**config.mk**
```make
export PLATFORM = asap7
export DESIGN_NAME = dadda_mac
export DESIGN_NICKNAME = d
export VERILOG_FILES = /design/src/rtl/dadda_mac.sv
export SDC_FILE = /design/constraint.sdc
export NUM_CORES = 1
export LEC_CHECK = 0
export ABC_AREA = 1
export BUFFER_PORTS_ARGS = -buffer_cell BUFx2_ASAP7_75t_R
export CAP_MARGIN = 25
export CORE_UTILIZATION = 25
export CORNER = WC
export CTS_CLUSTER_SIZE = 14
export DETAILED_ROUTE_END_ITERATION = 12
export PLACE_DENSITY = 0.51
export SETUP_SLACK_MARGIN = 20.0
export SLEW_MARGIN = 10
export SYNTH_ARGS = -nofsm -noshare
export SYNTH_HDL_FRONTEND = slang
export SYNTH_SLANG_ARGS = --single-unit
```
**constraint.sdc**
```tcl
# times in ps, capacitances in fF
create_clock -name clk -period 630 [get_ports clk]
set_clock_uncertainty 10 [all_clocks]
set_input_delay 94.5 -clock clk [delete_from_list [all_inputs] [get_ports clk]]
set_output_delay 94.5 -clock clk [all_outputs]
set_load 1 [all_outputs]
```
**src/rtl/dadda_mac.sv**
```systemverilog
// -----------------------------------------------------------------------------
// dadda_mac
//   Multiply-accumulate stage built around a 4x4 Dadda multiplier. Unsigned
//   operand pairs arrive over a valid/ready handshake and their products are
//   summed into a running accumulator. When the element flagged last has been
//   accumulated, the dot product is presented over a second valid/ready
//   handshake and held until the consumer takes it.
//
//   Pipeline: S1 operand register -> Dadda tree -> S2 product register ->
//   S3 accumulate. A last element accepted in cycle t is presented in t+3.
//
// Ports (dadda_mac)
//   clk        in   rising-edge clock
//   rst        in   synchronous, active-high reset
//   in_valid   in   operand pair valid
//   in_ready   out  stage can accept an operand pair
//   in_a       in   [N-1:0] unsigned multiplicand
//   in_b       in   [N-1:0] unsigned multiplier
//   in_last    in   final element of the current dot product
//   out_valid  out  result valid
//   out_ready  in   consumer accepts result
//   out_acc    out  [ACC_W-1:0] accumulated sum, mod 2^ACC_W
//   out_count  out  [CNT_W-1:0] number of products accumulated, mod 2^CNT_W
//   out_ovf    out  sticky carry-out of the accumulator for this result
//
// Ports (dadda_mul4)
//   i_a, i_b   in   [3:0] unsigned operands
//   o_p        out  [7:0] unsigned product
// -----------------------------------------------------------------------------

module dadda_mul4 (
    input  logic [3:0] i_a,
    input  logic [3:0] i_b,
    output logic [7:0] o_p
);
    // Partial products; w_pp[i][j] = a[i] & b[j] carries weight i+j.
    logic [3:0] w_pp [4];

    always_comb begin
        for (int i = 0; i < 4; i++) begin
            for (int j = 0; j < 4; j++) begin
                w_pp[i][j] = i_a[i] & i_b[j];
            end
        end
    end

    // Stage 1: reduce max column height 4 -> 3 (half adders in columns 3, 4).
    logic w_s1_3, w_c1_4, w_s1_4, w_c1_5;
    assign w_s1_3 = w_pp[0][3] ^ w_pp[1][2];
    assign w_c1_4 = w_pp[0][3] & w_pp[1][2];
    assign w_s1_4 = w_pp[1][3] ^ w_pp[2][2];
    assign w_c1_5 = w_pp[1][3] & w_pp[2][2];

    // Stage 2: reduce max column height 3 -> 2.
    logic w_s2_2, w_c2_3, w_s2_3, w_c2_4, w_s2_4, w_c2_5, w_s2_5, w_c2_6;
    assign w_s2_2 = w_pp[0][2] ^ w_pp[1][1];
    assign w_c2_3 = w_pp[0][2] & w_pp[1][1];
    assign w_s2_3 = w_s1_3 ^ w_pp[2][1] ^ w_pp[3][0];
    assign w_c2_4 = (w_s1_3 & w_pp[2][1]) | (w_s1_3 & w_pp[3][0]) | (w_pp[2][1] & w_pp[3][0]);
    assign w_s2_4 = w_s1_4 ^ w_pp[3][1] ^ w_c1_4;
    assign w_c2_5 = (w_s1_4 & w_pp[3][1]) | (w_s1_4 & w_c1_4) | (w_pp[3][1] & w_c1_4);
    assign w_s2_5 = w_pp[2][3] ^ w_pp[3][2] ^ w_c1_5;
    assign w_c2_6 = (w_pp[2][3] & w_pp[3][2]) | (w_pp[2][3] & w_c1_5) | (w_pp[3][2] & w_c1_5);

    // Final carry-propagate add of the two remaining rows.
    logic [7:0] w_row_x, w_row_y;
    assign w_row_x = {1'b0, w_pp[3][3], w_s2_5, w_s2_4, w_s2_3, w_s2_2, w_pp[0][1], w_pp[0][0]};
    assign w_row_y = {1'b0, w_c2_6, w_c2_5, w_c2_4, w_c2_3, w_pp[2][0], w_pp[1][0], 1'b0};
    assign o_p     = w_row_x + w_row_y;
endmodule

module dadda_mac #(
    parameter int N     = 4,
    parameter int ACC_W = 12,
    parameter int CNT_W = 8
) (
    input  logic             clk,
    input  logic             rst,
    input  logic             in_valid,
    output logic             in_ready,
    input  logic [N-1:0]     in_a,
    input  logic [N-1:0]     in_b,
    input  logic             in_last,
    output logic             out_valid,
    input  logic             out_ready,
    output logic [ACC_W-1:0] out_acc,
    output logic [CNT_W-1:0] out_count,
    output logic             out_ovf
);
    localparam int PAD = ACC_W - 2 * N;

    typedef enum logic {ST_ACCUM, ST_HOLD} state_t;

    state_t           r_state, w_next_state;
    logic             r_s1_valid, r_s1_last;
    logic [N-1:0]     r_s1_a, r_s1_b;
    logic             r_s2_valid, r_s2_last;
    logic [2*N-1:0]   r_s2_prod;
    logic [ACC_W-1:0] r_acc;
    logic [CNT_W-1:0] r_count;
    logic             r_ovf;
    logic             r_last_seen;   // last element accepted, still draining

    logic [2*N-1:0]   w_prod;
    logic [ACC_W:0]   w_sum;
    logic             w_accept, w_commit_last, w_out_fire;

    dadda_mul4 u_mul (
        .i_a (r_s1_a),
        .i_b (r_s1_b),
        .o_p (w_prod)
    );

    assign w_accept      = in_valid && in_ready;
    assign w_commit_last = r_s2_valid && r_s2_last;
    assign w_out_fire    = out_valid && out_ready;
    // Extra top bit captures the carry out of the ACC_W-bit add.
    assign w_sum         = {1'b0, r_acc} + {{(PAD + 1){1'b0}}, r_s2_prod};

    // NOTE: every signal driven here gets a default first, so no path can
    // leave one unassigned and infer a latch.
    always_comb begin
        w_next_state = r_state;
        in_ready     = 1'b0;
        out_valid    = 1'b0;
        unique case (r_state)
            ST_ACCUM: begin
                in_ready = !r_last_seen;
                if (w_commit_last) w_next_state = ST_HOLD;
            end
            ST_HOLD: begin
                out_valid = 1'b1;
                if (out_ready) w_next_state = ST_ACCUM;
            end
            default: w_next_state = ST_ACCUM;
        endcase
        // Running sums stay hidden until the result is complete.
        out_acc   = out_valid ? r_acc   : '0;
        out_count = out_valid ? r_count : '0;
        out_ovf   = out_valid && r_ovf;
    end

    // NOTE: sequential state uses non-blocking assignments so every register
    // samples the pre-edge values, independent of statement order.
    always_ff @(posedge clk) begin
        if (rst) begin
            r_state     <= ST_ACCUM;
            r_s1_valid  <= 1'b0;
            r_s1_last   <= 1'b0;
            r_s2_valid  <= 1'b0;
            r_s2_last   <= 1'b0;
            r_last_seen <= 1'b0;
            r_acc       <= '0;
            r_count     <= '0;
            r_ovf       <= 1'b0;
        end else begin
            r_state    <= w_next_state;
            r_s1_valid <= w_accept;
            r_s1_last  <= w_accept && in_last;
            r_s2_valid <= r_s1_valid;
            r_s2_last  <= r_s1_valid && r_s1_last;

            if (w_accept && in_last) r_last_seen <= 1'b1;
            else if (w_commit_last)  r_last_seen <= 1'b0;

            if (w_out_fire) begin
                r_acc   <= '0;
                r_count <= '0;
                r_ovf   <= 1'b0;
            end else if (r_s2_valid) begin
                r_acc   <= w_sum[ACC_W-1:0];
                r_count <= r_count + CNT_W'(1);
                r_ovf   <= r_ovf | w_sum[ACC_W];
            end
        end
    end

    // NOTE: payload registers carry no reset; they are only consumed when the
    // matching valid bit, which is reset, says they hold real data.
    always_ff @(posedge clk) begin
        if (w_accept) begin
            r_s1_a <= in_a;
            r_s1_b <= in_b;
        end
        r_s2_prod <= w_prod;
    end
endmodule

```
==> out/summary.txt <==
Clk pin slew, worst setup/hold paths = 36 ps
Row count = 44
Cells after DPL = 400
Yosys cell types = 26
Cell Pwr Density = 4017 nW/um^2
Slew Limit Headroom = 0.2965
N_diodes = 0
Final Max Tran Viols = 0
Final Non-Filler Cells = 407
Post-CTS Hold Buffers = 0
Vias/cell = 5.238
Setup crit end kind = register
Vias in the first global route = 2125
Synth Area per Inst = 0.1258 sq um
Final hold viol count = 0
# IOs = 36
Power Internal = 115.5 uW
Sequential cell area = 12.55 sq um
Switching power = 49.21 uW
Final setup violating endpoints = 0
Synth Cell Area = 35.85 sq um
Outcome = finished clean
Largest net degree at the start of global routing = 23
Setup CP Type = reg2reg
TNS Setup = 0 ps
Area grow syn2layout = 14.72%
Wl on M2 = 244 microns
Post-synthesis sequential area ratio = 0.3497
Routed Antenna Nets = 0
Root buffer cell = BUFx4
Clock latency on the worst-skew pair = 81 ps
Share of layout cells above drive strength 1 = 0.3135
Final GP Congestion = 0.5037
Die Y-Extent = 13.98 microns
Residual DRC = 0
Comb pwr share = 0.282
Slew @ Worst Pin = 225.1 ps
Worst-case clock buffer depth = 2
Post-CTS setup buffers = 0
Clk network pwr share = 0.232
Top cells by area, synth = DFFHQNx1 (35%), NOR2x1 (15%), AO21x1 (6.3%)
Port buffer count = 35
Seq cells post-synth = 43
Via count = 2132
Clock sinks = 43
RSZ-0062 raised after global routing = false
CTS tree = built
Die area = 195.3 sq um
WL M4 = 33 microns
CP startpoint kind = register
Total track usage = 0.03728
Slowest-stage cell, CP = FAx1
Wirelength, routed = 551 microns
Max-Cap Viols = 0
Top cell by count, worst path = XNOR2x2
DRT iter0 DRCs = 28
F_max = 1774 MHz
Flop pwr share = 0.485
Final nets = 338
Crit path largest cell delay = 117 ps
Final Cycle Share = 0.8948
Leakage = 0.4886 uW
Tmin final = 563.7 ps
Chip width = 13.98 microns
Area of the core = 141.8 sq um
Cells after Synth = 285
Worst vdd ir = 0.0009714 V
Critical path peak fanout = 4
# fillers = 685
First-pass DRT Iterations = 2
DP HPWL = 442.9 microns
Delay-heaviest family, CP = XOR/XNOR gates
First-pass GRT wire length = 938 microns
Ys Warns = 1
Initial Utilization = 0.2529
Area leader, netlist = DFFHQNx1
H-tree depth = 2
Hold Path Class = in2reg
M3 WL = 255 microns
Required time of the worst setup path = 686 ps
Total CTS buffers = 5
WL/cell = 1.354 microns
Crit path DAT = 620 ps
Cts repair resizes = 0
Syn_nets = 304
Buffers & Inverters on Critical Path = 1
Total global routing overflow = 0
Multi-input logic area = 20.94 sq um
Critical path, cell by cell = NOR2x1 -> XNOR2x2 -> FAx1 -> XNOR2x2 -> INVx1 -> OAI21x1 -> MAJx2 -> XOR2x2
Placed Area = 40.30 sq um
Switching Fraction = 0.2978
Non-Filler Cell Area, Final = 41.13 sq um
Share of the synthesized area in the top cell type = 0.3497
logic make-up (layout without fill, tap and decap cells):
group	Yosys count	after routing	share of synthesized area
simple gates	118	118	0.3070
compound gates	53	53	0.1509
buf+inv	44	78	0.06629
flops	43	43	0.3497
xor+xnor	18	18	0.08093
fa+ha+maj	9	9	0.04514
worst reg2reg max path, stage delays in order, from the launching register on:
cell,delay (ps)
DFFHQNx1,112
NOR2x1,46
XNOR2x2,65
FAx1,117
XNOR2x2,60
INVx1,25
OAI21x1,19
MAJx2,46
XOR2x2,49
cell usage in the layout, fill, tap and decap left out, drive strengths merged:
cell type / instances
OR3: 2
NAND3: 2
NOR3: 1
AND2: 16
OA21: 5
DFFHQN: 43
AO21: 26
XNOR2: 7
AND3: 9
AOI21: 13
OR2: 6
NOR2: 65
NAND2: 17
MAJ: 3
OAI21: 8
AOI211: 1
BUF: 46
INV: 32
XOR2: 11
FA: 6
synthesized netlist by cell type (all sizes together):
cell type / n
INV: 32
AND2: 16
AO21: 26
NAND3: 2
AOI21: 13
XNOR2: 7
NAND2: 17
BUF: 12
OA21: 5
NOR3: 1
NOR2: 65
AOI211: 1
AND3: 9
DFFHQN: 43
XOR2: 11
OAI21: 8
OR2: 6
OR3: 2
FA: 6
MAJ: 3
power groups by stage:
stage | clock [uW] | sequential, uW | combinational, uW
after global placement | 0 | 82.8 | 46.8
final | 38.4 | 80.2 | 46.6
after floorplan | 0 | 81.3 | 44.5
after detailed placement | 0 | 83.0 | 47.0
after global routing | 41.8 | 80.8 | 49.2
after CTS | 39.6 | 80.3 | 47.1
final timing paths:
path              startpoint           end  slack (ps)  depth (start not counted)
setup reg to reg   r_s1_b[2]  r_s2_prod[6]          66                          8
hold reg to reg   r_s1_valid    r_s2_valid          64                          1
hold / removal      in_valid    r_s1_valid          27                          2
setup / recovery   r_s1_b[2]  r_s2_prod[6]          66                          8
layer usage:
metal | global-route usage | vias to the layer above | share of wire
M3 | 0.07036 | 62 | 0.46
M6 | 0 | 0 | 0
M4 | 0.01532 | 22 | 0.060
M1 | - | 935 | -
M5 | 0.01365 | 0 | 0.031
M7 | 0 | - | 0
M2 | 0.08279 | 1113 | 0.44
state kept, by name, indices dropped and copies added, names as in the netlist, 4 cells and up:
| signal | flops |
|---|---|
| r_s1_a | 4 |
| r_acc | 12 |
| r_count | 8 |
| r_s1_b | 4 |
| r_s2_prod | 8 |
per-stage QoR:
stage,utilization,total power [uW],worst slack [ps],hold WS (ps)
3_3_place_gp,0.2842,129.7,71.25,64.65
4_1_cts,0.2901,167.1,62.40,24.62
2_1_floorplan,-,125.8,86.52,62.36
6_report,0.2901,165.2,66.26,27.05
3_5_place_dp,0.2842,129.9,61.10,64.54
5_1_grt,0.2901,171.8,43.37,21.29
area by class of cell:
class                           instances  area share
Clock buffer                            7     0.02021
Inverter                               32     0.03403
Multi-Input combinational cell        198      0.5090
Sequential cell                        43      0.3052
Tap cell                               88     0.06239
Timing Repair Buffer                   39     0.06912
Note: power is estimated with default switching activity, not from simulation.
